[src/rtl/mem_arb_pkg.sv]
// Shared definitions for the two-port memory arbiter: FSM encoding,
// requester indices and default bus widths.
package mem_arb_pkg;

   typedef enum logic [1:0] {
      IDLE    = 2'd0,
      ISSUE   = 2'd1,
      CAPTURE = 2'd2
   } state_t;

   localparam logic REQ_CPU = 1'b0;
   localparam logic REQ_AUX = 1'b1;

   localparam int DEF_ADDR_W = 4;
   localparam int DEF_DATA_W = 4;

endpackage

[src/rtl/mem_arb_if.sv]
// Requester and memory-side signals of the arbiter. The slave modport is the
// arbiter's view; the master modport is the requesters plus the memory.
interface mem_arb_if #(
   parameter int ADDR_W = mem_arb_pkg::DEF_ADDR_W,
   parameter int DATA_W = mem_arb_pkg::DEF_DATA_W
);
   logic              req0, req1;
   logic              we0, we1;
   logic [ADDR_W-1:0] addr0, addr1;
   logic [DATA_W-1:0] wdata0, wdata1;
   logic              gnt0, gnt1;
   logic              done0, done1;
   logic [DATA_W-1:0] rdata0, rdata1;
   logic              mem_clk;
   logic              mem_we;
   logic [ADDR_W-1:0] mem_addr;
   logic [DATA_W-1:0] mem_data;
   logic [DATA_W-1:0] mem_out;

   modport slave (
      input  req0, req1, we0, we1, addr0, addr1, wdata0, wdata1, mem_out,
      output gnt0, gnt1, done0, done1, rdata0, rdata1,
             mem_clk, mem_we, mem_addr, mem_data
   );

   modport master (
      output req0, req1, we0, we1, addr0, addr1, wdata0, wdata1, mem_out,
      input  gnt0, gnt1, done0, done1, rdata0, rdata1,
             mem_clk, mem_we, mem_addr, mem_data
   );
endinterface

[src/rtl/mem_arb_pick.sv]
// Combinational winner select. MEM_ARB_RR_EN selects round-robin tie-break
// on `last`; otherwise requester 0 always wins a tie.
module mem_arb_pick
   import mem_arb_pkg::*;
(
   input  logic req0,
   input  logic req1,
   input  logic last,
   output logic valid,
   output logic win
);

`ifdef MEM_ARB_RR_EN
   always_comb begin
      valid = req0 | req1;
      win   = REQ_CPU;
      if (req0 && req1) begin
         // Tie goes to whoever was not served last.
         win = ~last;
      end else if (req1) begin
         win = REQ_AUX;
      end
   end
`else
   logic unused_last;
   assign unused_last = last;

   always_comb begin
      valid = req0 | req1;
      win   = (req1 && !req0) ? REQ_AUX : REQ_CPU;
   end
`endif

endmodule

[src/rtl/mem_arb.sv]
// Two-port arbiter and three-phase access sequencer for the shared data memory.
// Define MEM_ARB_RR_EN for round-robin tie-break; default is fixed priority.
module mem_arb
   import mem_arb_pkg::*;
#(
   parameter int ADDR_W = DEF_ADDR_W,
   parameter int DATA_W = DEF_DATA_W
) (
   input logic       clk,
   input logic       reset,
   mem_arb_if.slave  bus
);

   state_t            state, state_n;
   logic              valid, win, last;
   logic              cur, cur_n;
   logic              we_l, we_n;
   logic              gnt0_n, gnt1_n, done0_n, done1_n;
   logic              mem_clk_n, mem_we_n;
   logic [ADDR_W-1:0] addr_n;
   logic [DATA_W-1:0] data_n;
   logic [DATA_W-1:0] rdata0_n, rdata1_n;

   mem_arb_pick u_pick (
      .req0  (bus.req0),
      .req1  (bus.req1),
      .last  (last),
      .valid (valid),
      .win   (win)
   );

`ifdef MEM_ARB_RR_EN
   always_ff @(posedge clk) begin
      if (reset) begin
         last <= REQ_AUX;
      end else if (state == IDLE && valid) begin
         last <= win;
      end
   end
`else
   assign last = REQ_AUX;
`endif

   always_ff @(posedge clk) begin
      if (reset) begin
         state <= IDLE;
      end else begin
         state <= state_n;
      end
   end

   // Outputs are computed one state ahead so that every port is registered;
   // the address/data latch doubles as mem_addr/mem_data, loaded at grant.
   always_comb begin
      state_n   = state;
      cur_n     = cur;
      we_n      = we_l;
      gnt0_n    = 1'b0;
      gnt1_n    = 1'b0;
      done0_n   = 1'b0;
      done1_n   = 1'b0;
      mem_clk_n = 1'b0;
      mem_we_n  = 1'b0;
      addr_n    = bus.mem_addr;
      data_n    = bus.mem_data;
      rdata0_n  = bus.rdata0;
      rdata1_n  = bus.rdata1;
      case (state)
         IDLE: begin
            if (valid) begin
               state_n = ISSUE;
               cur_n   = win;
               if (win == REQ_AUX) begin
                  gnt1_n = 1'b1;
                  we_n   = bus.we1;
                  addr_n = bus.addr1;
                  data_n = bus.wdata1;
               end else begin
                  gnt0_n = 1'b1;
                  we_n   = bus.we0;
                  addr_n = bus.addr0;
                  data_n = bus.wdata0;
               end
            end
         end
         ISSUE: begin
            state_n   = CAPTURE;
            mem_clk_n = 1'b1;
            mem_we_n  = we_l;
         end
         CAPTURE: begin
            state_n = IDLE;
            if (cur == REQ_AUX) begin
               done1_n = 1'b1;
               if (!we_l) rdata1_n = bus.mem_out;
            end else begin
               done0_n = 1'b1;
               if (!we_l) rdata0_n = bus.mem_out;
            end
         end
         default: state_n = IDLE;
      endcase
   end

   always_ff @(posedge clk) begin
      if (reset) begin
         cur          <= REQ_CPU;
         we_l         <= 1'b0;
         bus.gnt0     <= 1'b0;
         bus.gnt1     <= 1'b0;
         bus.done0    <= 1'b0;
         bus.done1    <= 1'b0;
         bus.mem_clk  <= 1'b0;
         bus.mem_we   <= 1'b0;
         bus.mem_addr <= '0;
         bus.mem_data <= '0;
         bus.rdata0   <= '0;
         bus.rdata1   <= '0;
      end else begin
         cur          <= cur_n;
         we_l         <= we_n;
         bus.gnt0     <= gnt0_n;
         bus.gnt1     <= gnt1_n;
         bus.done0    <= done0_n;
         bus.done1    <= done1_n;
         bus.mem_clk  <= mem_clk_n;
         bus.mem_we   <= mem_we_n;
         bus.mem_addr <= addr_n;
         bus.mem_data <= data_n;
         bus.rdata0   <= rdata0_n;
         bus.rdata1   <= rdata1_n;
      end
   end

endmodule

[src/flat_wrapper.sv]
// flat-port wrapper written by rule: the top's interface ports become plain ports
module mem_arb_flat import mem_arb_pkg::*;
#(
   parameter int ADDR_W = DEF_ADDR_W,
   parameter int DATA_W = DEF_DATA_W
)
  (clk, reset, bus_req0, bus_req1, bus_we0, bus_we1, bus_addr0, bus_addr1, bus_wdata0, bus_wdata1, bus_mem_out, bus_gnt0, bus_gnt1, bus_done0, bus_done1, bus_rdata0, bus_rdata1, bus_mem_clk, bus_mem_we, bus_mem_addr, bus_mem_data);
  mem_arb_if #(.ADDR_W(ADDR_W), .DATA_W(DATA_W)) bus_i ();
  input logic clk;
  input logic reset;
  input wire logic [$bits(bus_i.req0)-1:0] bus_req0;
  input wire logic [$bits(bus_i.req1)-1:0] bus_req1;
  input wire logic [$bits(bus_i.we0)-1:0] bus_we0;
  input wire logic [$bits(bus_i.we1)-1:0] bus_we1;
  input wire logic [$bits(bus_i.addr0)-1:0] bus_addr0;
  input wire logic [$bits(bus_i.addr1)-1:0] bus_addr1;
  input wire logic [$bits(bus_i.wdata0)-1:0] bus_wdata0;
  input wire logic [$bits(bus_i.wdata1)-1:0] bus_wdata1;
  input wire logic [$bits(bus_i.mem_out)-1:0] bus_mem_out;
  output wire logic [$bits(bus_i.gnt0)-1:0] bus_gnt0;
  output wire logic [$bits(bus_i.gnt1)-1:0] bus_gnt1;
  output wire logic [$bits(bus_i.done0)-1:0] bus_done0;
  output wire logic [$bits(bus_i.done1)-1:0] bus_done1;
  output wire logic [$bits(bus_i.rdata0)-1:0] bus_rdata0;
  output wire logic [$bits(bus_i.rdata1)-1:0] bus_rdata1;
  output wire logic [$bits(bus_i.mem_clk)-1:0] bus_mem_clk;
  output wire logic [$bits(bus_i.mem_we)-1:0] bus_mem_we;
  output wire logic [$bits(bus_i.mem_addr)-1:0] bus_mem_addr;
  output wire logic [$bits(bus_i.mem_data)-1:0] bus_mem_data;
  assign bus_i.req0 = bus_req0;
  assign bus_i.req1 = bus_req1;
  assign bus_i.we0 = bus_we0;
  assign bus_i.we1 = bus_we1;
  assign bus_i.addr0 = bus_addr0;
  assign bus_i.addr1 = bus_addr1;
  assign bus_i.wdata0 = bus_wdata0;
  assign bus_i.wdata1 = bus_wdata1;
  assign bus_i.mem_out = bus_mem_out;
  assign bus_gnt0 = bus_i.gnt0;
  assign bus_gnt1 = bus_i.gnt1;
  assign bus_done0 = bus_i.done0;
  assign bus_done1 = bus_i.done1;
  assign bus_rdata0 = bus_i.rdata0;
  assign bus_rdata1 = bus_i.rdata1;
  assign bus_mem_clk = bus_i.mem_clk;
  assign bus_mem_we = bus_i.mem_we;
  assign bus_mem_addr = bus_i.mem_addr;
  assign bus_mem_data = bus_i.mem_data;
  mem_arb #(.ADDR_W(ADDR_W), .DATA_W(DATA_W)) u_core (.clk(clk), .reset(reset), .bus(bus_i));
endmodule
[config.mk]
export PLATFORM = asap7
export DESIGN_NAME = mem_arb_flat
export DESIGN_NICKNAME = d
export VERILOG_FILES = /design/src/rtl/mem_arb_pkg.sv /design/src/rtl/mem_arb_if.sv /design/src/rtl/mem_arb_pick.sv /design/src/rtl/mem_arb.sv /design/src/flat_wrapper.sv
export SDC_FILE = /design/constraint.sdc
export NUM_CORES = 1
export LEC_CHECK = 0
export ABC_AREA = 1
export ABC_CLOCK_PERIOD_IN_PS = 260
export BUFFER_PORTS_ARGS = -buffer_cell BUFx2_ASAP7_75t_R
export CORE_MARGIN = 0.75
export CORE_UTILIZATION = 35
export CORNER = WC
export DETAILED_ROUTE_END_ITERATION = 10
export GPL_ROUTABILITY_DRIVEN = 1
export PLACE_DENSITY_LB_ADDON = 0.15
export REMOVE_ABC_BUFFERS = 1
export SETUP_SLACK_MARGIN = 40.0
export SYNTH_ARGS = -nofsm -noshare
export SYNTH_HDL_FRONTEND = slang
export SYNTH_SLANG_ARGS = --single-unit
[constraint.sdc]
# times in ps, capacitances in fF
create_clock -name clk -period 260 [get_ports clk]
set_input_delay 39 -clock clk [delete_from_list [all_inputs] [get_ports clk]]
set_output_delay 39 -clock clk [all_outputs]
set_load 2 [all_outputs]
==> metrics.md <==
| Metric | Value |
|---|---|
| Leakage power | `0.402 uW` |
| Violated checks | `negative setup slack` |
| Count of maximum capacitance violations | `0` |
| Setup violators final | `20` |
| Status | `complete, but fails checks` |
| Fin Clk Skew | `a little over 7 ps` |
| Post-placement cell count | `about 260` |
| Final Routed Wirelength | `372 um` |
| Post-layout minimum cycle time | `277 ps` |
| Element type at the critical path start | `flop` |
| WP data required | `314 ps` |
| Final hold violation count | `0` |
| Number of cells produced by synthesis | `~150` |
| Post-detailed-placement half-perimeter wirelength | `281 um` |
| Fraction of synthesized cell area taken by the top area cell type | `0.388` |
| Crit Reg-Reg Startpoint | `u_core.state[1]` |
| Grt total ovfl | `0` |
| Synthesized-area fraction occupied by adder cells | `0` |
| Input/output buffers | `47` |
| Number of standard cells in the final layout excluding fillers | `between 300 and 400` |
| Ratio of cells with drive above 1 in the final layout | `0.533` |
| Max Fclk | `3620 MHz` |
| Clock tree from TritonCTS | `done` |
| Hold Crit Class | `input pin to flop` |
| Drt wl/cell | `1.20 um` |
| Share of the cycle needed by the critical path after routing | `1.06` |
| Buffer type at the clock tree root | `BUFx2_ASAP7_75t_R` |
| Post-synthesis async set-or-reset flop share | `0` |
| Core box area | `54.3 sq um` |
| CP startpoint | `u_core.state[1]` |
| Net total in the final layout | `284` |
| Initial Util | `0.359` |
| Number of max-slew violations in the final report | `0` |
| Launch point of the worst hold path | `bus_addr1[1]` |
| Detailed Routing Iterations Pass 1 | `2` |
| Area of the die | `80.4 sq um` |
| GR Util All Layers | `0.0600` |
| Number of DRC violations after detailed routing | `0` |
| Cells taking the most area after synthesis | `DFFHQNx1_ASAP7_75t_R 39%, AOI21x1_ASAP7_75t_R 16%, OAI21x1_ASAP7_75t_R 7.8%` |
| Dominant cell by count in the synthesized netlist | `INVx1_ASAP7_75t_R` |
| Flop and latch count out of synthesis | `26` |
| Summed instance area of the synthesized netlist | `19.5 sq um` |
| Setup crit end kind | `flop` |
| Clock Pin Slew Worst Setup and Hold Paths | `69 ps` |
| Tightest slew margin relative to the limit | `0.695` |
| Crit-path max cell delay | `around 110 ps` |
| I/O pin cnt | `48` |
| Inserted Clock Buffers | `3` |
| DR WL M4 | `25 um` |
| Total inserted antenna cells | `0` |
| Number of distinct library cells after synthesis | `24` |
| Wire length of the first global-routing pass | `611 um` |
| CP Data Arrival Time | `331 ps` |
| Post-synthesis xor/xnor area fraction | `0` |
| Top_reg_cell synth | `DFFHQNx1_ASAP7_75t_R` |
| Clk sink count | `26` |
| Layout overhead on the synthesized area | `52.6%` |
| Pwr per Cell Area | `7150 nW/um^2` |
| Post-DR vias/cell | `5.11` |
| Start-to-end type of the worst setup path | `flop to flop` |
| Detailed router's first-iteration violation count | `22` |
| Post-synthesis sequential area ratio | `0.388` |
| Combinational family with the most area after synthesis | `compound AO/OA/AOI/OAI gates` |
| Post-route total power | `213 uW` |
| Pin count of the biggest net entering global routing | `16` |
| Num rows | `27` |
| Synthesized-area fraction occupied by ao, oa, aoi and oai cells | `0.258` |
| Simple-Gate Fraction of Synth Area | `0.205` |
| Post-route M2 wirelength | `around 140 um` |
| Remaining antenna violation count | `0` |
| Most frequent cells after synthesis | `29 x INVx1_ASAP7_75t_R, 26 x AOI21x1_ASAP7_75t_R, 26 x DFFHQNx1_ASAP7_75t_R` |
| Synthesized area per cell | `0.134 sq um` |
| Later-pin clock latency in the skew report | `approximately 75 ps` |
| Horizontal die dimension | `8.97 um` |
| CP max FO | `6` |
| Via count of the first global-routing pass | `1648` |
| Total via count after detailed routing | `1588` |
| Setup repair after global routing missed its margin | `yes` |
| M3 wirelength from detailed routing | `between 150 and 200 um` |
| CP Cell Sequence | `BUFx6f -> NOR2x2 -> NAND2x2 -> OAI21x1 -> AOI21x1` |
| Transition time at the pin with the least slew margin | `97.7 ps` |
| Maximum count of clock buffers along a single path | `2` |
| Slowest cell on the critical path | `DFFHQNx1_ASAP7_75t_R` |
| Die Y | `8.97 um` |
| VDD IR max | `2100 uV` |
| Setup WS post-layout | `-16.6 ps` |
| Yosys synthesis warning count | `1` |
| H-tree depth | `1` |
| Library cell occupying the most area in the post-synthesis netlist | `DFFHQNx1_ASAP7_75t_R` |
| Final Wtd Congestion | `0.507` |
## worst max-delay path: cells and delay by family (launching register included)
family	cells	cell delay, ps
DFF	1	110
and+or+nand+nor	2	60
buffers and inverters	1	42
AOI/OAI and AO/OA	2	41
## logic make-up after synthesis
| kind of cell | Yosys count |
|---|---|
| buffers and inverters | 41 |
| AO/OA/AOI/OAI | 44 |
| AND/OR/NAND/NOR | 35 |
| flip-flops | 26 |
## what timing repair did
item,in CTS,in global routing
resized for setup,37,1
setup buffers,17,10
cloned,1,0
hold endpoints to repair,13,7
endpoints found under the setup margin,48,48
hold buffers,13,7
pin swaps,14,4
## routing by layer
layer | track usage | up-vias | share of wire
M1 | - | 684 | -
M2 | 0.121 | 802 | 0.38
M3 | 0.122 | 69 | 0.49
M4 | 0.0220 | 33 | 0.067
M5 | 0.0270 | 0 | 0.062
M6 | 0 | 0 | 0
M7 | 0 | - | 0
## state kept, by name (all words and copies together), names as in the netlist
register	cells
u_core.bus.mem_addr	4
u_core.bus.mem_data	4
u_core.bus.rdata0	4
u_core.bus.rdata1	4
u_core.state	2
u_core.bus.done0	1
u_core.bus.done1	1
u_core.bus.gnt0	1
u_core.bus.gnt1	1
u_core.bus.mem_clk	1
u_core.bus.mem_we	1
u_core.cur	1
u_core.we_l	1
## per-stage QoR
stage                     hold WS [ps]  area, sq um  setup slack [ps]  utilization  TNS [ps]
after floorplan                   30.3         18.3             -63.7            -      -824
after global placement            78.4         25.0             -5.96        0.460     -55.7
after detailed placement          79.0         25.0             -9.57        0.460      -110
after CTS                        0.358         28.5             -16.1        0.525      -233
after global routing             0.128         29.8             -28.5        0.549      -604
final                             2.83         29.8             -16.6        0.549      -217
## cells in the final DEF, fill, tap and decap left out
master	synthesis	final
AOI21x1_ASAP7_75t_R	26	26
NAND2x2_ASAP7_75t_R	4	6
NOR2x1_ASAP7_75t_R	3	3
NOR2x2_ASAP7_75t_R	2	2
OR3x1_ASAP7_75t_R	4	4
BUFx6f_ASAP7_75t_R	2	8
BUFx3_ASAP7_75t_R	0	24
BUFx4f_ASAP7_75t_R	1	1
NOR3x2_ASAP7_75t_R	0	1
NAND2x1_ASAP7_75t_R	3	1
AND3x1_ASAP7_75t_R	11	11
AO21x1_ASAP7_75t_R	4	4
AND2x4_ASAP7_75t_R	0	1
INVx1_ASAP7_75t_R	29	27
INVx3_ASAP7_75t_R	3	5
AND3x4_ASAP7_75t_R	2	2
OAI21x1_ASAP7_75t_R	13	13
INVx6_ASAP7_75t_R	1	1
OAI22x1_ASAP7_75t_R	1	1
NAND3x1_ASAP7_75t_R	4	4
BUFx2_ASAP7_75t_R	0	84
DFFHQNx1_ASAP7_75t_R	26	26
INVx2_ASAP7_75t_R	1	2
## worst paths after layout
path	end	depth (start not counted)	slack [ps]
worst max-delay path	u_core.bus.rdata0[2]	5	-17
worst min-delay path	u_core.bus.mem_addr[1]	4	3
worst max register to register	u_core.bus.rdata0[2]	5	-17
worst min register to register	u_core.bus.rdata1[1]	3	119
## power by group
part	total, uW	switching [uW]	internal (uW)	leakage (uW)
registers	104	2.93	101	0.0697
logic	70.2	34.6	35.4	0.329
clock network	39.0	28.2	10.8	0.00389
total	213	65.7	147	0.402
## cell type report
type                            count  area [sq um]
Multi-Input combinational cell     79          9.36
Inverter                           34          1.71
Timing Repair Buffer              114          9.29
Clock inverter                      1        0.0729
Clock buffer                        3         0.219
Tap cell                           54          1.57
Fill cell                         293          24.5
Sequential cell                    26          7.58
(Power assumes the default switching activity.)
